### src/rtl/mem_arbiter.sv
// mem_arbiter: responder end of the caches_if protocol. Arbitrates single
// word transactions from the icache and dcache onto one single-ported RAM,
// drives the iwait/dwait handshakes, inserts a turnaround cycle after every
// completed access, protects the icache from starvation and watches the RAM
// for errors and stalls.
module mem_arbiter #(
  parameter int ISTARVE = 4,
  parameter int TIMEOUT = 64
) (
  input  logic        CLK,
  input  logic        RST,
  input  logic        dREN,
  input  logic        dWEN,
  input  logic [31:0] daddr,
  input  logic [31:0] dstore,
  output logic        dwait,
  output logic [31:0] dload,
  input  logic        iREN,
  input  logic [31:0] iaddr,
  output logic        iwait,
  output logic [31:0] iload,
  output logic        ramREN,
  output logic        ramWEN,
  output logic [31:0] ramaddr,
  output logic [31:0] ramstore,
  input  logic [31:0] ramload,
  input  logic [1:0]  ramstate,
  output logic        err
);

  localparam logic [1:0] IDLE = 2'd0;
  localparam logic [1:0] DGNT = 2'd1;
  localparam logic [1:0] IGNT = 2'd2;
  localparam logic [1:0] TURN = 2'd3;

  localparam logic [1:0] RAM_ACCESS = 2'd2;
  localparam logic [1:0] RAM_ERROR  = 2'd3;

  localparam int SW = $clog2(ISTARVE + 1);
  localparam int TW = $clog2(TIMEOUT + 1);

  logic [1:0]    state;
  logic [1:0]    state_next;
  logic [SW-1:0] starve;
  logic [TW-1:0] tcount;
  logic          err_q;

  logic d_req;
  logic in_grant;
  logic ram_ok;
  logic starve_full;
  logic d_active;
  logic i_active;
  logic d_done;
  logic i_done;

  // Request qualifiers. Reset masks the grant so nothing reaches the RAM or
  // the caches while RST is high, even if the state register still shows a
  // grant from before the reset edge.
  always_comb begin
    d_req       = dREN | dWEN;
    in_grant    = (state == DGNT) || (state == IGNT);
    ram_ok      = (ramstate == RAM_ACCESS);
    starve_full = (starve == SW'(ISTARVE));
    d_active    = !RST && (state == DGNT) && d_req;
    i_active    = !RST && (state == IGNT) && iREN;
    d_done      = d_active && ram_ok;
    i_done      = i_active && ram_ok;
  end

  // Next-state decision: the dcache wins in IDLE unless the icache has been
  // passed over ISTARVE times; a dropped request aborts its grant.
  always_comb begin
    state_next = state;
    case (state)
      IDLE: begin
        if (d_req && !(iREN && starve_full)) begin
          state_next = DGNT;
        end else if (iREN) begin
          state_next = IGNT;
        end
      end
      DGNT: begin
        if (!d_req) begin
          state_next = IDLE;
        end else if (ram_ok) begin
          state_next = TURN;
        end
      end
      IGNT: begin
        if (!iREN) begin
          state_next = IDLE;
        end else if (ram_ok) begin
          state_next = TURN;
        end
      end
      default: state_next = IDLE;
    endcase
  end

  // RAM and cache-side outputs, passed straight through from the granted
  // requester; writes take precedence when the dcache raises both enables.
  always_comb begin
    dwait    = 1'b1;
    iwait    = 1'b1;
    dload    = 32'h0;
    iload    = 32'h0;
    ramREN   = 1'b0;
    ramWEN   = 1'b0;
    ramaddr  = 32'h0;
    ramstore = 32'h0;
    if (d_active) begin
      ramaddr = daddr;
      if (dWEN) begin
        ramWEN   = 1'b1;
        ramstore = dstore;
      end else begin
        ramREN = 1'b1;
      end
      if (ram_ok) begin
        dwait = 1'b0;
        dload = dWEN ? 32'h0 : ramload;
      end
    end else if (i_active) begin
      ramaddr = iaddr;
      ramREN  = 1'b1;
      if (ram_ok) begin
        iwait = 1'b0;
        iload = ramload;
      end
    end
  end

  // State register.
  always_ff @(posedge CLK) begin
    if (RST) begin
      state <= IDLE;
    end else begin
      state <= state_next;
    end
  end

  // Starve counter: counts dcache completions that the icache sat through,
  // and is cleared once the icache is served or stops asking.
  always_ff @(posedge CLK) begin
    if (RST) begin
      starve <= '0;
    end else if (i_done) begin
      starve <= '0;
    end else if (d_done && iREN) begin
      if (!starve_full) begin
        starve <= starve + SW'(1);
      end
    end else if ((state == IDLE) && !iREN) begin
      starve <= '0;
    end
  end

  // Timeout counter and sticky error flag: a grant that never sees ACCESS
  // for TIMEOUT cycles, or any RAM ERROR during a grant, raises err; the
  // grant itself is held so the RAM keeps being retried.
  always_ff @(posedge CLK) begin
    if (RST) begin
      tcount <= '0;
      err_q  <= 1'b0;
    end else begin
      if ((state == IDLE) && (state_next != IDLE)) begin
        tcount <= '0;
      end else if (in_grant && !ram_ok) begin
        if (tcount != TW'(TIMEOUT)) begin
          tcount <= tcount + TW'(1);
        end
        if (tcount == TW'(TIMEOUT - 1)) begin
          err_q <= 1'b1;
        end
      end
      if (in_grant && (ramstate == RAM_ERROR)) begin
        err_q <= 1'b1;
      end
    end
  end

  assign err = err_q;

endmodule

### config.mk
export PLATFORM = asap7
export DESIGN_NAME = mem_arbiter
export DESIGN_NICKNAME = d
export VERILOG_FILES = /design/src/rtl/mem_arbiter.sv
export SDC_FILE = /design/constraint.sdc
export NUM_CORES = 1
export LEC_CHECK = 0
export ABC_AREA = 1
export BUFFER_PORTS_ARGS = -buffer_cell BUFx2_ASAP7_75t_R
export CORE_UTILIZATION = 41
export CORNER = WC
export DETAILED_ROUTE_END_ITERATION = 10
export GPL_TIMING_DRIVEN = 0
export PLACE_DENSITY = 0.94
export SLEW_MARGIN = 15
export SYNTH_ARGS = -nofsm -noshare
export SYNTH_HDL_FRONTEND = slang
export SYNTH_SLANG_ARGS = --single-unit
### constraint.sdc
# times in ps, capacitances in fF
create_clock -name CLK -period 955 [get_ports CLK]
set_input_delay 191 -clock CLK [delete_from_list [all_inputs] [get_ports CLK]]
set_output_delay 191 -clock CLK [all_outputs]
set_load 1 [all_outputs]
==> results of run 1 <==
-- per-layer routing --
metal,up-vias,part of all wire [%],GRT usage (%)
M5,0,8.7,6.493
M7,-,0,0
M2,2032,32,24.52
M4,136,13,5.149
M1,1645,-,-
M6,0,0,0
M3,408,46,25.01
-- power by group --
group | total (mW) | switching [mW] | internal (mW)
Sequential | 0.0136 | 0.000360 | 0.0133
Combinational | 0.0288 | 0.0140 | 0.0140
Clock | 0.00734 | 0.00404 | 0.00330
Total | 0.0498 | 0.0184 | 0.0306
-- cell families (layout without fill, tap and decap cells) --
logic type             Yosys count  count (layout)  synth area share, %
AO/OA/AOI/OAI                   62              62                22.02
XOR/XNOR                         7               7                3.506
buffers and inverters           88             357                18.38
flip-flops                      13              13                11.69
AND/OR/NAND/NOR                149             149                44.40
-- through the flow --
stage                     area (um2)  hold slack, ps  setup slack [ps]  std cells
after CTS                      53.92           80.70             257.2        652
final                          53.92           79.39             254.4        652
after floorplan                32.44           76.34             330.6        319
after detailed placement       53.63           81.04             258.5        648
after global placement         53.63           78.37             258.8        648
after global routing           53.92           82.62             248.2        652
-- sequential cells by signal, indices dropped and copies added (netlist names) --
name    count
starve      3
state       2
tcount      7
err         1
-- area by class of cell --
class	instances	area, um2	area share (%)
buffer	65	4.870	9.032
clock buffer	4	0.2916	0.5408
inverter	23	1.094	2.028
multi-input combinational	218	22.69	42.08
sequential	13	3.791	7.031
tap	64	1.866	3.461
timing repair buffer	265	19.32	35.83
-- worst paths after layout --
kind	startpoint	to	depth (start not counted)
worst max-delay path	iREN	ramaddr[22]	8
worst min-delay path	err	err	1
worst max register to register	tcount[5]	tcount[4]	7
worst min register to register	err	err	1
-- cells in the mapped netlist --
cell	number
AND3x1	100
BUFx2	60
AO32x1	32
INVx1	20
AOI21x1	19
DFFHQNx1	13
NAND2x1	12
NOR2x1	12
NOR3x1	9
OAI21x1	8
NAND3x1	5
XOR2x2	5
AND2x2	4
BUFx3	4
NOR2x2	4
AO21x1	3
NAND2x2	2
BUFx6f	1
INVx2	1
INVx3	1
INVx4	1
OR2x2	1
XNOR2x1	1
XNOR2x2	1
==> metrics.md, run 1 <==
| Metric | Value |
|---|---|
| Worst hold-check path type | flop to flop |
| Number of violations reported at the end of detailed-routing iteration 0 | 94 |
| Total power | 0.04982 mW |
| Post-CTS Hold Fix Bufs | 0 |
| Kind of critical path | input port to primary output |
| Total negative setup slack | 0 ps |
| Arrival time at the worst endpoint | 510 ps |
| Post-CTS repair timing setup buffer count | 0 |
| Vertical die dimension | 10.90 um |
| Kind of launch point of the worst setup path | input port |
| All-Layer GR Usage | 12.54% |
| Slowest stage delay, CP | 52 ps |
| Root buffer selected by CTS | BUFx2 |
| Via count | 4221 |
| Register-to-register path setup slack | 537 ps |
| Largest net degree at the start of global routing | 11 |
| Worst setup skew after layout | 5.520 ps |
| Count of final max-slew check failures | 0 |
| Number of vias per cell | 6.474 |
| Final net count | 724 |
| Top Family by Delay on Critical Path | buffers and inverters |
| Max rail drop VDD | 0.0004149 V |
| Slowest cell on the critical path | AO32x1 |
| Transition time at the pin with the least slew margin | 143.2 ps |
| # fillers | 425 |
| Antenna diode instance count | 0 |
| Areal power density over the cells | 924.0 mW/mm2 |
| Run status | complete, no violations |
| Die Wd | 10.90 um |
| # IOs | 268 |
| M3 Routed Length | 601 um |
| Vias in the first global route | 4023 |
| Leading cell types by total area after synthesis | AND3x1 (27%), BUFx2 (13%), DFFHQNx1 (12%) |
| Port bufs | 265 |
| Core footprint | 76.52 um2 |
| Total of max-cap violations | 0 |
| Final period util | 73.36% |
| Max frequency | 1427 MHz |
| Site Rows | 32 |
| RSZ-0062 raised after global routing | false |
| Number of buffers and inverters on the critical path | 5 |
| Number of synthesis warnings | 1 |
| Synthesized netlist cell count | 319 |
| Clock slew seen by the registers of the worst setup and hold paths | 35 ps |
| Dominant cell type by count on the critical path | BUFx2 |
| Critical path capture point type | primary output |
| Cell variety after synth | 24 |
| Critical-path cell list | BUFx2 -> NAND3x1 -> NOR2x1 -> BUFx3 -> BUFx3 -> AO32x1 -> BUFx2 -> BUFx2 |
| Final critical delay including setup and external delays | 700.6 ps |
| Worst Path Max Fanout | 10 |
| Leading area contributor after synthesis | AND3x1 |
| Post-route DRC violation count | 0 |
| Net count after synthesis | 454 |
| Leak Pwr | 857.9 nW |
| Post-route antenna net violation count | 0 |
| H-Tree Depth | 1 |
| Wire length on M2 | 415 um |
| Clock sink count | 13 |
| Core occupancy in the finished layout | 70.46% |
| Clock latency of the later-clocked register in the worst-skew pair | 62 ps |
| Maximum root-to-sink buffer count | 2 |
| Die footprint | 118.7 um2 |
| RePlAce Congestion | 0.5819 |
| Max_slew headroom | 55.26% |
| Routed length on M4 | 171 um |
| Most common cell after layout, fill and taps aside | BUFx2 |
| PostCTS Resize Cnt | 0 |
| Fraction of final layout cells with drive strength greater than 1 | 60.20% |
| Number of hold violations in the final report | 0 |
| Initial DRT Pass Iterations | 4 |
| GRT overflow | 0 |
| Top cell type's share of synthesized area | 26.97% |
| Leading cell types in the layout, fill and taps excluded | BUFx2 (329), AND3x1 (100), AO32x1 (32), INVx1 (20), AOI21x1 (19) |
| Synthesized area | 32.44 um2 |
| Synthesized area per cell | 0.1017 um2 |
| Final wirelength | 1301 um |
| Number of failing setup endpoints in the final timing report | 0 |
| First-pass GRT wire length | 1973 um |
| Register bit total from synthesis | 13 |
| Estimated wirelength of the detail-placed design | 1155 um |
| Area added between synthesis and finish | 66.20% |
| CTS tree | done |
| Routed wire length per instance | 1.995 um |
| TritonCTS buffer count | 3 |
| Initial core utilization | 42.40% |
| Portion of the post-synthesis area used by sequential elements | 11.69% |
| Required time of the worst setup path | 764 ps |
No activity file was read; power rests on OpenSTA's default activity.
==> inputs of run 2 (changes only) <==
- CORE_UTILIZATION: 41 -> 34
- PLACE_DENSITY: 0.94 -> 0.84
- clock period: 955 -> 636 ps (I/O delays scaled with it)
==> metrics.md, run 2 (synthesized netlist as in run 1, its figures left out) <==
| Metric | Value |
|---|---|
| Run status | complete, no violations (unchanged) |
| Slowest stage delay, CP | 102 ps (was 52 ps) |
| Routed wire length per instance | 2.002 um (was 1.995 um) |
| Total negative setup slack | 0 ps (unchanged) |
| Clock sink count | 13 (unchanged) |
| Leading cell types in the layout, fill and taps excluded | BUFx2 (330), AND3x1 (100), AO32x1 (32), INVx1 (20), AOI21x1 (19) (was BUFx2 (329), AND3x1 (100), AO32x1 (32), INVx1 (20), AOI21x1 (19)) |
| Die Wd | 11.77 um (was 10.90 um) |
| Largest net degree at the start of global routing | 11 (unchanged) |
| Largest register by flop count | tcount (unchanged) |
| Fraction of final layout cells with drive strength greater than 1 | 60.27% (was 60.20%) |
| Antenna diode instance count | 0 (unchanged) |
| Number of flip-flops in the largest register | 7 (unchanged) |
| Maximum root-to-sink buffer count | 2 (unchanged) |
| Final critical delay including setup and external delays | 592.6 ps |
| Max rail drop VDD | 0.0005578 V (was 0.0004149 V) |
| Kind of critical path | flop to primary output (was input port to primary output) |
| Worst hold-check path type | flop to flop (unchanged) |
| Clock slew seen by the registers of the worst setup and hold paths | 37 ps (was 35 ps) |
| DP Cell Count | 654 (was 648) |
| Worst reg2reg path depth | 7 (unchanged) |
| Max frequency | 1687 MHz |
| Port bufs | 265 (unchanged) |
| Endpoint of the most critical register-to-register path | tcount[4] (unchanged) |
| Number of failing setup endpoints in the final timing report | 0 (unchanged) |
| Leak Pwr | 859.2 nW (was 857.9 nW) |
| Slowest cell on the critical path | DFFHQNx1 (was AO32x1) |
| Cell area reported after detailed placement | 53.80 um2 (was 53.63 um2) |
| Site Rows | 35 (was 32) |
| # fillers | 508 (was 425) |
| Number of buffers and inverters on the critical path | 5 (unchanged) |
| Final period util | 93.18% |
| First-pass GRT wire length | 1965 um (was 1973 um) |
| RSZ-0062 raised after global routing | false (unchanged) |
| End point of the critical path | ramaddr[14] (was ramaddr[22]) |
| Post-route DRC violation count | 0 (unchanged) |
| TritonCTS buffer count | 3 (unchanged) |
| Number of hold violations in the final report | 0 (unchanged) |
| Total power | 0.07476 mW (was 0.04982 mW) |
| Final net count | 725 (was 724) |
| Final wirelength | 1319 um (was 1301 um) |
| Clock latency of the later-clocked register in the worst-skew pair | 62 ps (about the same) |
| Required time of the worst setup path | 509 ps (was 764 ps) |
| Instance count on the critical path | 8 (unchanged) |
| Top Family by Delay on Critical Path | buffers and inverters (unchanged) |
| Count of final max-slew check failures | 0 (unchanged) |
| Initial DRT Pass Iterations | 4 (unchanged) |
| Number of violations reported at the end of detailed-routing iteration 0 | 23 (was 94) |
| Post-route antenna net violation count | 0 (unchanged) |
| RePlAce Congestion | 0.6171 (was 0.5819) |
| Final instance count without filler cells | 659 (was 652) |
| Kind of launch point of the worst setup path | flop (was input port) |
| Core footprint | 91.85 um2 (was 76.52 um2) |
| Most common cell after layout, fill and taps aside | BUFx2 (unchanged) |
| Vias in the first global route | 4012 (was 4023) |
| Reg-to-reg critical path startpoint | tcount[5] (unchanged) |
| Total of max-cap violations | 0 (unchanged) |
| Via count | 4165 (was 4221) |
| Root buffer selected by CTS | BUFx2 (unchanged) |
| Areal power density over the cells | 1380 mW/mm2 (was 924.0 mW/mm2) |
| Critical path capture point type | primary output (unchanged) |
| Estimated wirelength of the detail-placed design | 1162 um (was 1155 um) |
| Area added between synthesis and finish | 66.96% (was 66.20%) |
| Cell area after layout | 54.16 um2 (was 53.92 um2) |
| All-Layer GR Usage | 10.78% (was 12.54%) |
| Initial core utilization | 35.32% (was 42.40%) |
| # IOs | 268 (unchanged) |
| GRT overflow | 0 (unchanged) |
| H-Tree Depth | 1 (unchanged) |
| Die footprint | 138.5 um2 (was 118.7 um2) |
| Critical-path cell list | INVx2 -> NAND3x1 -> NOR2x1 -> BUFx3 -> BUFx3 -> AO32x1 -> BUFx2 -> BUFx2 (was BUFx2 -> NAND3x1 -> NOR2x1 -> BUFx3 -> BUFx3 -> AO32x1 -> BUFx2 -> BUFx2) |
| Worst Path Max Fanout | 10 (unchanged) |
| Max_slew headroom | 53.82% (was 55.26%) |
| Vertical die dimension | 11.77 um (was 10.90 um) |
| Arrival time at the worst endpoint | 465 ps (was 510 ps) |
| Number of vias per cell | 6.320 (was 6.474) |
| CTS tree | done (unchanged) |
| Transition time at the pin with the least slew margin | 147.8 ps (was 143.2 ps) |
| Register-to-register path setup slack | 223 ps (was 537 ps) |
| Worst setup skew after layout | 4.314 ps (was 5.520 ps) |
| Registers with the most flip-flops | tcount x7, starve x3, state x2 (unchanged) |
| Crit path from | state[1] (was iREN) |
[run 2: cell types whose count changed in the layout (fill, tap and decap cells not counted)]
cell   previous run  this run
BUFx2           329       330
[run 2: worst min path at each step]
stage,start,endpoint,slack (ps),cells after the start
global route,err,err,85,1
finish,err,err,81,1
CTS,err,err,81,1
floorplan,err,err,76,1
global placement,err,err,79,1
detailed placement,err,err,82,1
[run 2: routing by layer]
metal / routed length [um] / track usage (%)
M7: 0 / 0
M5: 99 / 4.871
M3: 569 / 20.74
M6: 0 / 0
M4: 243 / 5.671
M2: 407 / 21.65
[run 2: repair_timing]
action	4_1_cts	5_1_grt
setup endpoints to repair	0	20
endpoints found under the hold margin	0	0
hold buffers	0	0
resized for setup	0	0
setup buffers	0	1
[run 2: cell type report]
type	instances	area, um2	share of cell area [%]
multi-input cells	218	22.69	41.88
repair buffers	266	19.39	35.80
plain buffers	65	4.870	8.991
flip-flops and latches	13	3.791	6.999
well taps	70	2.041	3.769
inverters	23	1.094	2.019
clock buffers	4	0.2916	0.5384
[run 2: metrics by stage]
| stage | setup slack, ps | hold WS [ps] | utilization, % |
|---|---|---|---|
| finish | 43.36 | 80.62 | 58.97 |
| global placement | 68.95 | 79.26 | 58.57 |
| CTS | 14.89 | 81.36 | 58.89 |
| detailed placement | 63.26 | 81.66 | 58.57 |
| global route | 18.94 | 84.59 | 58.97 |
| floorplan | 139.2 | 76.34 | - |
[run 2: power by group]
group / internal [mW] / total (mW) / switching [mW]
clock network: 0.00496 / 0.0111 / 0.00615
logic: 0.0211 / 0.0433 / 0.0214
registers: 0.0199 / 0.0204 / 0.000422
total: 0.0460 / 0.0748 / 0.0279
[run 2: worst register-to-register path, stage delays in order (launching register included)]
cell and delay, ps:
DFFHQNx1 108, INVx1 38, NOR2x1 28, NAND3x1 74, NAND2x2 33, INVx1 55, AOI21x1 36, NOR3x1 20
==> inputs of run 3 (changes only) <==
- BUFFER_PORTS_ARGS: -buffer_cell BUFx2_ASAP7_75t_R -> unset
- CORE_UTILIZATION: 34 -> 55
- DONT_BUFFER_PORTS: unset -> 1
- PLACE_DENSITY: 0.84 -> 0.81
==> metrics.md, run 3 (synthesized netlist as in run 1, its figures left out) <==
| Metric | Value |
|---|---|
| RSZ-0062 raised after global routing | false (unchanged) |
| # fillers | 338 (was 508) |
| Leak Pwr | 452.5 nW (was 859.2 nW) |
| H-Tree Depth | 1 (unchanged) |
| Total of max-cap violations | 0 (unchanged) |
| Clock sink count | 13 (unchanged) |
| Total negative setup slack | 0 ps (unchanged) |
| Worst Path Max Fanout | 10 (unchanged) |
| Number of hold violations in the final report | 0 (unchanged) |
| Fraction of final layout cells with drive strength greater than 1 | 27.55% (was 60.27%) |
| Max rail drop VDD | 0.0006288 V (was 0.0005578 V) |
| Die Wd | 9.680 um (was 11.77 um) |
| CTS tree | done (unchanged) |
| Final net count | 459 (was 725) |
| Kind of critical path | flop to primary output (unchanged) |
| Die footprint | 93.70 um2 (was 138.5 um2) |
| Number of failing setup endpoints in the final timing report | 0 (unchanged) |
| Run status | complete, no violations (unchanged) |
| Most common cell after layout, fill and taps aside | AND3x1 (was BUFx2) |
| Root buffer selected by CTS | BUFx2 (unchanged) |
| # IOs | 268 (unchanged) |
| Worst setup skew after layout | 4.343 ps (was 4.314 ps) |
| Core footprint | 57.56 um2 (was 91.85 um2) |
| Critical path capture point type | primary output (unchanged) |
| Number of flip-flops in the largest register | 7 (unchanged) |
| PostCTS Resize Cnt | 0 (unchanged) |
| Wire length on M2 | 266 um (was 407 um) |
| Vertical die dimension | 9.680 um (was 11.77 um) |
| Required time of the worst setup path | 509 ps (about the same) |
| Number of violations reported at the end of detailed-routing iteration 0 | 145 (was 23) |
| Number of vias per cell | 8.673 (was 6.320) |
| Kind of launch point of the worst setup path | flop (unchanged) |
| Post-route antenna net violation count | 0 (unchanged) |
| Leading cell types in the layout, fill and taps excluded | AND3x1 (100), BUFx2 (64), AO32x1 (32), INVx1 (20), AOI21x1 (19) (was BUFx2 (330), AND3x1 (100), AO32x1 (32), INVx1 (20), AOI21x1 (19)) |
| Clock slew seen by the registers of the worst setup and hold paths | 36 ps (was 37 ps) |
| Maximum root-to-sink buffer count | 2 (unchanged) |
| Site Rows | 28 (was 35) |
| Initial DRT Pass Iterations | 5 (was 4) |
| Initial core utilization | 56.36% (was 35.32%) |
| All-Layer GR Usage | 15.45% (was 10.78%) |
| Count of final max-slew check failures | 0 (unchanged) |
| First-pass GRT wire length | 1685 um (was 1965 um) |
| RePlAce Congestion | 0.6417 (was 0.6171) |
| Worst Slack Setup Final | 33.31 ps (was 43.36 ps) |
| Max frequency | 1659 MHz (was 1687 MHz) |
| DP Cell Count | 375 (was 654) |
| Largest net degree at the start of global routing | 11 (unchanged) |
| Max_slew headroom | 53.68% (was 53.82%) |
| Estimated wirelength of the detail-placed design | 1154 um (was 1162 um) |
| Final period util | 94.76% (was 93.18%) |
| Routed length on M4 | 304 um (was 243 um) |
| TritonCTS buffer count | 3 (unchanged) |
| Vias in the first global route | 3060 (was 4012) |
| Final instance count without filler cells | 379 (was 659) |
| Port bufs | 0 (was 265) |
| Largest register by flop count | tcount (unchanged) |
| M3 Routed Length | 459 um (was 569 um) |
| Transition time at the pin with the least slew margin | 148.2 ps (was 147.8 ps) |
| Final wirelength | 1306 um (was 1319 um) |
| Area added between synthesis and finish | 5.931% (was 66.96%) |
| Via count | 3287 (was 4165) |
| GRT overflow | 0 (unchanged) |
| Arrival time at the worst endpoint | 475 ps (was 465 ps) |
| Post-Place Setup Slack | 96.25 ps (was 63.26 ps) |
| Post-CTS Hold Fix Bufs | 0 (unchanged) |
| Registers with the most flip-flops | tcount x7, starve x3, state x2 (unchanged) |
| Final hold slack | 71.64 ps (was 80.62 ps) |
| Antenna diode instance count | 0 (unchanged) |
| Routed wire length per instance | 3.446 um (was 2.002 um) |
| Areal power density over the cells | 1710 mW/mm2 (was 1380 mW/mm2) |
| Clock latency of the later-clocked register in the worst-skew pair | 61 ps (was 62 ps) |
| Post-CTS repair timing setup buffer count | 0 (unchanged) |
| Final critical delay including setup and external delays | 602.7 ps (was 592.6 ps) |
| Worst hold-check path type | input port to flop (was flop to flop) |
| Post-route DRC violation count | 0 (unchanged) |
## run 3: cell count changes in the layout (fill, tap and decap cells not counted), sizes merged
cell  previous run  this run
BUF            335        69
## run 3: report_power, final
group,total [mW],switching [mW],internal (mW),leakage (nW)
clock network,0.0109,0.00597,0.00496,3.77
registers,0.0205,0.000511,0.0199,33.4
logic,0.0274,0.0172,0.00979,415
## run 3: cell type report
cell class                 count  area, um2  share of cell area, %
inverter                      23      1.094                  3.182
tap                           56      1.633                  4.752
sequential                    13      3.791                  11.03
multi-input combinational    218      22.69                  66.02
buffer                        65      4.870                  14.17
clock buffer                   4     0.2916                 0.8485
## run 3: through the flow
stage / power [mW] / util (%) / instance area [um2]
3_3_place_gp: 0.04812 / 59.19 / 34.07
5_1_grt: 0.06037 / 59.70 / 34.37
4_1_cts: 0.05861 / 59.70 / 34.37
2_1_floorplan: 0.04533 / - / 32.44
3_5_place_dp: 0.04845 / 59.19 / 34.07
6_report: 0.05877 / 59.70 / 34.37
## run 3: metal layers
metal | vias to the layer above | global-route usage (%) | share of wire [%]
M7 | - | 0 | 0
M4 | 225 | 15.09 | 23
M1 | 1114 | - | -
M6 | 6 | 4.038 | 2.4
M3 | 412 | 26.02 | 35
M5 | 16 | 13.15 | 19
M2 | 1514 | 21.30 | 20
## run 3: worst paths after layout
path          startpoint  slack (ps)           to  cells after the start
max             state[1]          33  ramaddr[18]                      7
min          ramstate[1]          72          err                      2
max reg2reg    tcount[5]         225    tcount[4]                      7
min reg2reg          err          79          err                      1
## run 3: critical path, stage by stage (launching register included)
cell      delay (ps)
DFFHQNx1         119
INVx2             36
NAND3x1           50
NOR2x1            34
BUFx3             46
BUFx3             42
AO32x1            51
BUFx2             34
